==> src/rtl/fetch_mem_pkg.sv <==
// rtl/fetch_mem_pkg.sv - shared types and instruction field positions for the fetch/memory unit
package fetch_mem_pkg;

    typedef enum logic [1:0] {
        IDLE       = 2'd0,
        FETCH_WAIT = 2'd1,
        DATA_WAIT  = 2'd2
    } fm_state_e;

    // 16-bit instruction encoding; consumed by downstream decode, not by this unit
    localparam int CTRL_MSB = 15;
    localparam int CTRL_LSB = 12;
    localparam int REGA_MSB = 11;
    localparam int REGA_LSB = 8;
    localparam int REGB_MSB = 7;
    localparam int REGB_LSB = 4;
    localparam int REGD_MSB = 3;
    localparam int REGD_LSB = 0;
    localparam int IMM_MSB  = 7;
    localparam int IMM_LSB  = 0;

endpackage

==> src/rtl/fetch_mem_unit_pc_reg.sv <==
// rtl/fetch_mem_unit_pc_reg.sv - program counter with reset, load and increment
module pc_reg
    import fetch_mem_pkg::*;
#(
    parameter int ADDR_W   = 16,
    parameter int RESET_PC = 0,
    parameter int PC_INC   = 2
) (
    input  logic              clk,
    input  logic              resetn,
    input  logic              load,
    input  logic [ADDR_W-1:0] load_val,
    input  logic              inc,
    output logic [ADDR_W-1:0] pc
);

    logic [ADDR_W-1:0] pc_q;
    logic [ADDR_W-1:0] pc_d;

    // load beats increment; the add wraps naturally at ADDR_W bits
    always_comb begin
        pc_d = pc_q;
        if (load) begin
            pc_d = load_val;
        end else if (inc) begin
            pc_d = pc_q + ADDR_W'(PC_INC);
        end
    end

    // reset has the highest priority of all
    always_ff @(posedge clk) begin
        if (!resetn) begin
            pc_q <= ADDR_W'(RESET_PC);
        end else begin
            pc_q <= pc_d;
        end
    end

    assign pc = pc_q;

endmodule

==> src/rtl/fetch_mem_unit.sv <==
// rtl/fetch_mem_unit.sv - PC/IR/MDR datapath with req/ack memory port and access FSM
module fetch_mem_unit
    import fetch_mem_pkg::*;
#(
    parameter int DATA_W   = 16,
    parameter int ADDR_W   = 16,
    parameter int RESET_PC = 0,
    parameter int PC_INC   = 2,
    parameter int MAX_WAIT = 15
) (
    input  logic              CLK,
    input  logic              RST_N,
    input  logic              fetch_req,
    input  logic              data_req,
    input  logic              data_we,
    input  logic [ADDR_W-1:0] data_addr,
    input  logic [DATA_W-1:0] data_wdata,
    input  logic              pc_write,
    input  logic [ADDR_W-1:0] pc_new,
    output logic [ADDR_W-1:0] pc,
    output logic [DATA_W-1:0] ir,
    output logic [DATA_W-1:0] mdr,
    output logic              busy,
    output logic              done,
    output logic              err,
    output logic              mem_req,
    output logic              mem_we,
    output logic [ADDR_W-1:0] mem_addr,
    output logic [DATA_W-1:0] mem_wdata,
    input  logic              mem_ack,
    input  logic [DATA_W-1:0] mem_rdata
);

    // counter only needs to reach MAX_WAIT-1; the next ack-less cycle is the timeout
    localparam int CNT_W = (MAX_WAIT > 1) ? $clog2(MAX_WAIT) : 1;

    fm_state_e         state_q, state_d;
    logic              mem_req_q, mem_req_d;
    logic              mem_we_q, mem_we_d;
    logic [ADDR_W-1:0] mem_addr_q, mem_addr_d;
    logic [DATA_W-1:0] mem_wdata_q, mem_wdata_d;
    logic [DATA_W-1:0] ir_q, ir_d;
    logic [DATA_W-1:0] mdr_q, mdr_d;
    logic              busy_q, busy_d;
    logic              done_q, done_d;
    logic              err_q, err_d;
    logic [CNT_W-1:0]  cnt_q, cnt_d;
    logic              pc_inc;
    logic              ack_edge;
    logic              timeout_hit;

    assign ack_edge    = mem_req_q && mem_ack;
    assign timeout_hit = (MAX_WAIT != 0) && mem_req_q && !mem_ack
                         && (cnt_q == CNT_W'(MAX_WAIT - 1));

    // next-state and datapath updates for the access FSM
    always_comb begin
        state_d     = state_q;
        mem_req_d   = mem_req_q;
        mem_we_d    = mem_we_q;
        mem_addr_d  = mem_addr_q;
        mem_wdata_d = mem_wdata_q;
        ir_d        = ir_q;
        mdr_d       = mdr_q;
        busy_d      = busy_q;
        cnt_d       = cnt_q;
        done_d      = 1'b0;
        err_d       = 1'b0;
        pc_inc      = 1'b0;
        case (state_q)
            IDLE: begin
                if (fetch_req) begin
                    mem_addr_d = pc;
                    mem_we_d   = 1'b0;
                    mem_req_d  = 1'b1;
                    busy_d     = 1'b1;
                    cnt_d      = '0;
                    state_d    = FETCH_WAIT;
                end else if (data_req) begin
                    mem_addr_d  = data_addr;
                    mem_we_d    = data_we;
                    mem_wdata_d = data_wdata;
                    mem_req_d   = 1'b1;
                    busy_d      = 1'b1;
                    cnt_d       = '0;
                    state_d     = DATA_WAIT;
                end
            end
            FETCH_WAIT, DATA_WAIT: begin
                if (ack_edge) begin
                    mem_req_d = 1'b0;
                    busy_d    = 1'b0;
                    done_d    = 1'b1;
                    cnt_d     = '0;
                    state_d   = IDLE;
                    if (state_q == FETCH_WAIT) begin
                        ir_d   = mem_rdata;
                        pc_inc = 1'b1;
                    end else if (!mem_we_q) begin
                        mdr_d = mem_rdata;
                    end
                end else if (timeout_hit) begin
                    mem_req_d = 1'b0;
                    busy_d    = 1'b0;
                    err_d     = 1'b1;
                    cnt_d     = '0;
                    state_d   = IDLE;
                end else if (MAX_WAIT != 0) begin
                    cnt_d = cnt_q + 1'b1;
                end
            end
            default: begin
                state_d   = IDLE;
                mem_req_d = 1'b0;
                busy_d    = 1'b0;
            end
        endcase
    end

    // register all FSM state and outputs; reset aborts any access silently
    always_ff @(posedge CLK) begin
        if (!RST_N) begin
            state_q     <= IDLE;
            mem_req_q   <= 1'b0;
            mem_we_q    <= 1'b0;
            mem_addr_q  <= '0;
            mem_wdata_q <= '0;
            ir_q        <= '0;
            mdr_q       <= '0;
            busy_q      <= 1'b0;
            done_q      <= 1'b0;
            err_q       <= 1'b0;
            cnt_q       <= '0;
        end else begin
            state_q     <= state_d;
            mem_req_q   <= mem_req_d;
            mem_we_q    <= mem_we_d;
            mem_addr_q  <= mem_addr_d;
            mem_wdata_q <= mem_wdata_d;
            ir_q        <= ir_d;
            mdr_q       <= mdr_d;
            busy_q      <= busy_d;
            done_q      <= done_d;
            err_q       <= err_d;
            cnt_q       <= cnt_d;
        end
    end

    pc_reg #(
        .ADDR_W  (ADDR_W),
        .RESET_PC(RESET_PC),
        .PC_INC  (PC_INC)
    ) u_pc_reg (
        .clk     (CLK),
        .resetn  (RST_N),
        .load    (pc_write),
        .load_val(pc_new),
        .inc     (pc_inc),
        .pc      (pc)
    );

    assign ir        = ir_q;
    assign mdr       = mdr_q;
    assign busy      = busy_q;
    assign done      = done_q;
    assign err       = err_q;
    assign mem_req   = mem_req_q;
    assign mem_we    = mem_we_q;
    assign mem_addr  = mem_addr_q;
    assign mem_wdata = mem_wdata_q;

endmodule

==> config.mk <==
export PLATFORM = ihp-sg13g2
export DESIGN_NAME = fetch_mem_unit
export DESIGN_NICKNAME = d
export VERILOG_FILES = /design/src/rtl/fetch_mem_pkg.sv /design/src/rtl/fetch_mem_unit_pc_reg.sv /design/src/rtl/fetch_mem_unit.sv
export SDC_FILE = /design/constraint.sdc
export NUM_CORES = 1
export LEC_CHECK = 0
export BUFFER_PORTS_ARGS = -buffer_cell sg13g2_buf_2
export CORE_MARGIN = 24
export CORE_UTILIZATION = 50
export DETAILED_ROUTE_END_ITERATION = 10
export PLACE_DENSITY = 0.91
export SYNTH_ARGS = -nofsm -noshare
export SYNTH_HDL_FRONTEND = slang
export SYNTH_SLANG_ARGS = --single-unit
export TNS_END_PERCENT = 20
==> constraint.sdc <==
create_clock -name CLK -period 2.2 [get_ports CLK]
set_clock_uncertainty 0.2 [all_clocks]
set_input_delay 0.44 -clock CLK [delete_from_list [all_inputs] [get_ports CLK]]
set_output_delay 0.44 -clock CLK [all_outputs]
set_load 0.005 [all_outputs]
==> reports/qor.csv, run 1 <==
metric,value,unit
multi_input_area,3020,sq um
dieArea,29600,sq um
ctsHoldBuffers,0,
layout_common_cells,"buf_2, nand2_1, dfrbpq_1, tiehi, a21oi_1",
powerDensity,350,nW/um^2
path_clk_slew,40,ps
path_delay_family,simple AND/OR/NAND/NOR gates,
design.core.area,15000,sq um
critPathMaxStageDelay,330,ps
cts-root-buf,buf_4,
endpoint_kind,flop,
cp_max_fo,7,
finalSetupTns,0,ps
initial_core_util,51.4,%
dpl.hpwl,16.0,mm
syn_to_final_growth,33.8,%
worst_hold_slack,73.1,ps
drt-metal2-wl,10.5,mm
drv_fanout,1,
antenna_found_initial,0,
clk_latency,340,ps
routed-wl-metal3,8.20,mm
clk_path_buf_depth,2,
critPathLaunchType,flop,
layout-drive-gt1-share,23.0,%
die_w,172,um
setup_slack,495,ps
instances_no_fill,756,
antennaDiodeCount,0,
max_cap_viol_count,0,
finish.utilization,68.8,%
dp_slack,399,ps
cts.repair.resized,0,
routed_via_density,5.37,
finalCritPeriodShare,77.5,%
slowest_stage,nor4_2,
placement_rows,32,
die_h,172,um
path_class,flop to flop,
worstPathArrival,1720,ps
status,"finished, violations left",
hold_viol,0,
leakagePower,347,nW
place_congestion,0.575,
drtPass1Iterations,4,
yosysWarnings,1,
rsz0062_at_grt,false,
syn_area_per_cell,16.4,sq um
nets,823,
synth.distinct_cells,26,
drtIter0Drc,216,
cts.sink_count,90,
hp-class,input port to flop,
seq_area,4410,sq um
cts_tree,built,
wl_metal4,413,um
critPathBufInv,1,
grt-ovfl-total,0,
drc,0,
port_buffers,155,
wl_per_cell,25.3,um
netlist_instances,471,
cp_data_required_time,2210,ps
vias,4060,
cts_setup_buffers,0,
crit_chain,"nand4_1, nor4_2, buf_1, nand3_1, xor2_1, a21oi_1",
htreeDepth,4,
pin_count,156,
slew_violations,0,
final_common_cell,buf_2,
irDropWorstVdd,4.84,mV
antenna_left,0,
well_tap_count,0,
routed_wirelength,19.1,mm
setup_viol,0,
layout_min_cycle_time,1700,ps
ys_ff_latch,90,
violations,max-fanout violations,
grt_usage,8.64,%
max_slew_margin,85.5,%
max_freq,0.587,GHz
cts-buffers-inserted,17,
nFillCells,747,
grt_pass1_wl,28.3,mm
synth_area,7700,sq um
first_global_vias,4091,
synth_seq_area_share,57.2,%
place_inst,733,
grt_max_degree,17,
worst_pin_slew,363,ps
## power by group
group          switching [mW]  internal (mW)  total [mW]
Clock                   0.407          0.556       0.964
Combinational           0.173          0.132       0.305
Sequential             0.0387           2.30        2.34
## cells in the mapped netlist (all sizes together)
master,instances,area (sq um)
nor3,3,27.2
o21ai,46,417
tiehi,1,7.26
a22oi,2,21.7
nor2,30,218
a21o,3,38.1
and2,8,72.6
dfrbpq,90,4410
nand3,7,63.5
a21oi,84,762
buf,31,227
nand3b,1,12.7
nor4,3,43.5
nand2,95,693
nor2b,20,181
xor2,10,145
and3,3,38.1
mux2,1,18.1
nand4,2,21.8
and4,2,29.0
nand2b,17,154
xnor2,4,58.1
inv,8,43.5
## worst register-to-register path, delay by kind of cell, from the launching register on
kind	cells	stage delay (ps)
compound gates	1	90
xor+xnor	1	150
buf+inv	1	190
simple gates	3	690
flops	1	260
## worst paths after layout
kind / slack (ps) / cells after the start / to / startpoint
worst min register to register: 100 / 2 / mem_wdata[8] / mem_wdata[8]
worst min-delay path: 70 / 3 / mem_wdata[8] / data_wdata[8]
worst max-delay path: 500 / 6 / u_pc_reg.pc[12] / u_pc_reg.pc[2]
worst max register to register: 500 / 6 / u_pc_reg.pc[12] / u_pc_reg.pc[2]
## through the flow
step                      total power, mW  area (sq um)
after floorplan                      2.50          8350
final                                3.61         10300
after CTS                            3.63         10300
after global routing                 3.74         10300
after global placement               2.65          9880
after detailed placement             2.66          9880
## layout make-up
| cell class | count | share of cell area [%] |
|---|---|---|
| flip-flops and latches | 90 | 42.8 |
| multi-input cells | 341 | 29.3 |
| repair buffers | 204 | 17.1 |
| tie cells | 90 | 6.34 |
| clock buffers | 17 | 3.80 |
| inverters | 8 | 0.422 |
| clock inverters | 6 | 0.317 |
## cell families (layout without fill, tap and decap cells)
logic type,count (synthesis),after routing,share of synthesized area (%)
AND/OR/NAND/NOR,191,191,20.2
AO/OA/AOI/OAI,135,135,16.1
flip-flops,90,90,57.2
buffers and inverters,39,235,3.51
XOR/XNOR,14,14,2.64
other,1,90,0.0942
multiplexers,1,1,0.236
## routing by layer
metal / GRT usage (%) / share of wire, % / vias up
Metal5: 0 / 0 / -
Metal4: 0 / 2.2 / 0
Metal3: 13.1 / 43 / 112
Metal2: 22.5 / 55 / 1830
Metal1: - / - / 2118
No activity file was read; power rests on OpenSTA's default activity.
==> inputs of run 2 (changes only) <==
--- a/config.mk
+++ b/config.mk
@@ -5,11 +5,12 @@
 export SDC_FILE = /design/constraint.sdc
 export NUM_CORES = 1
 export LEC_CHECK = 0
+export ABC_AREA = 1
 export BUFFER_PORTS_ARGS = -buffer_cell sg13g2_buf_2
 export CORE_MARGIN = 24
-export CORE_UTILIZATION = 50
+export CORE_UTILIZATION = 46
 export DETAILED_ROUTE_END_ITERATION = 10
-export PLACE_DENSITY = 0.91
+export PLACE_DENSITY = 0.88
 export SYNTH_ARGS = -nofsm -noshare
 export SYNTH_HDL_FRONTEND = slang
 export SYNTH_SLANG_ARGS = --single-unit
==> constraint.sdc (replaced) <==
create_clock -name CLK -period 1.45 [get_ports CLK]
set_clock_uncertainty 0.2 [all_clocks]
set_input_delay 0.29 -clock CLK [delete_from_list [all_inputs] [get_ports CLK]]
set_output_delay 0.29 -clock CLK [all_outputs]
set_load 0.005 [all_outputs]
==> reports/qor.csv, run 2 <==
metric,value,unit
status,"finished, violations left",
violations,"max-fanout violations, negative setup slack",
grt_usage,9.31,%
grtUsagemetal4,0.188,%
die_w,177,um
synthTopCellsByCount,"inv_1, dfrbpq_1, o21ai_1",
pin_count,156,
antenna_found_initial,0,
critPathBufInv,1,
dp_slack,-51.2,ps
irDropWorstVdd,4.52,mV
cts_tree,built,
synth_top_area_share,57.5,%
hold_viol,0,
dieArea,31400,sq um
wl_per_cell,25.6,um
design.core.area,16000,sq um
cts-buffers-inserted,17,
nFillCells,712,
cp_data_required_time,1470,ps
synth_area_leaders,"dfrbpq_1, o21ai_1, a21oi_1",
metal2_usage,25.4,%
drv_fanout,1,
die_h,177,um
setup_slack,-111,ps
routed_via_density,5.37,
place_congestion,0.606,
worstPathArrival,1580,ps
endpoint_kind,flop,
path_clk_slew,40,ps
ys_ff_latch,90,
routed_wirelength,21.8,mm
port_buffers,155,
setup_viol,3,
synth.distinct_cells,20,
finish.utilization,70.9,%
leakagePower,381,nW
critPathMaxStageDelay,190,ps
cp_max_fo,3,
rsz0062_at_grt,true,
dpl.hpwl,16.4,mm
synth_area,7660,sq um
synth-main-ff-cell,dfrbpq_1,
hp-class,input port to flop,
slowest_stage,dfrbpq_2,
seq_area,4410,sq um
clk_latency,330,ps
grt_busiest_layer,Metal2,
p_total,5.66,mW
max_cap_viol_count,0,
antenna_left,0,
grt-ovfl-total,0,
placement_rows,33,
yosysWarnings,1,
well_tap_count,0,
syn_to_final_growth,48.4,%
worst_pin_slew,188,ps
nets,921,
cts-root-buf,buf_4,
first_global_vias,4572,
powerDensity,497,nW/um^2
multi_input_area,2520,sq um
syn_area_per_cell,15.6,sq um
initial_core_util,47.7,%
max_slew_margin,92.5,%
drtPass1Iterations,4,
use_metal3,13.1,%
vias,4582,
grt_max_degree,17,
antennaDiodeCount,0,
layout_common_cells,"buf_2, inv_1, tiehi, o21ai_1, dfrbpq_1",
max_freq,0.641,GHz
grt_pass1_wl,32.5,mm
final_common_cell,buf_2,
yosysMostFrequentCell,inv_1,
synth_seq_area_share,57.5,%
crit_chain,"nand2_2, nor3_2, nand4_1, nor3_2, nand3_1, nor3_2, buf_1, nand3_1, nand3_1, a21oi_1",
htreeDepth,4,
finalCritPeriodShare,108,%
cts.sink_count,90,
synth_largest_area_cell,dfrbpq_1,
critPathLaunchType,flop,
clk_path_buf_depth,2,
drtIter0Drc,390,
path_delay_family,simple AND/OR/NAND/NOR gates,
slew_violations,0,
path_class,flop to flop,
layout-drive-gt1-share,23.8,%
netlist_instances,491,
drc,0,
layout_min_cycle_time,1560,ps
==> run 2: changes by cell type in the layout (fill, tap and decap cells not counted), moves of 12 or more <==
cell           delta
nor2_1           -19
nand2_1          -61
inv_1            +80
dlygate4sd3_1    +50
buf_1            +13
a22oi_1          +12
nand2b_1         -15
o21ai_1          +42
nor2b_1          -18
buf_2            +14
==> run 2: repair_timing <==
action                     in CTS  in global routing
hold endpoints to repair       64                  2
setup endpoints to repair       3                 12
pin swaps                       2                  5
gates resized for setup         3                  7
setup buffers                   1                  5
hold buffers                   48                  2
cloned                          0                  0
==> run 2: cells by family (layout without fill, tap and decap cells) <==
| kind of cell | after synthesis | in the layout | synth area share, % |
|---|---|---|---|
| buf+inv | 124 | 398 | 9.61 |
| flops | 90 | 90 | 57.5 |
| simple gates | 82 | 82 | 9.09 |
| compound gates | 189 | 189 | 22.7 |
| xor+xnor | 5 | 5 | 0.947 |
| other cells | 1 | 90 | 0.0947 |
==> run 2: worst paths after layout <==
path              depth (start not counted)  slack [ps]               to      startpoint
setup / recovery                         10        -110  u_pc_reg.pc[15]  u_pc_reg.pc[2]
hold / removal                            4          30             done         mem_ack
setup reg to reg                         10        -110  u_pc_reg.pc[15]  u_pc_reg.pc[2]
hold reg to reg                           2          90      mem_addr[0]     mem_addr[0]
==> run 2: cell type report <==
cell class / count / area share, %
sequential: 90 / 38.8
tie: 90 / 5.74
inverter: 91 / 4.40
clock inverter: 6 / 0.287
timing repair buffer: 284 / 25.2
clock buffer: 17 / 3.45
multi-input combinational: 276 / 22.2
==> run 2: worst reg2reg max path: cells and delay by family (launching register included) <==
family | cells | stage delay (ps)
flip-flops | 1 | 190
buffers and inverters | 1 | 110
AND/OR/NAND/NOR | 8 | 880
AO/OA/AOI/OAI | 1 | 60
==> run 2: where the power goes <==
part	switching [mW]	total, mW	internal, mW
Sequential	0.0511	3.57	3.52
Clock	0.628	1.47	0.844
Combinational	0.324	0.611	0.287
Total	1.00	5.66	4.65
==> run 2: routing by layer <==
layer	part of all wire (%)	wire length, um
Metal5	0.046	10
Metal4	4.2	927
Metal2	57	12300
Metal3	39	8570
==> run 2: stage by stage <==
stage                     setup TNS (ps)  hold slack [ps]  cell area, sq um  cells
after detailed placement            -414             78.5             10100    775
after floorplan                     -248             63.1              8310    580
final                               -279             25.6             11400    854
after CTS                           -153            0.181             11300    847
after global routing                -622             12.0             11400    854
after global placement                 0             73.8             10100    775
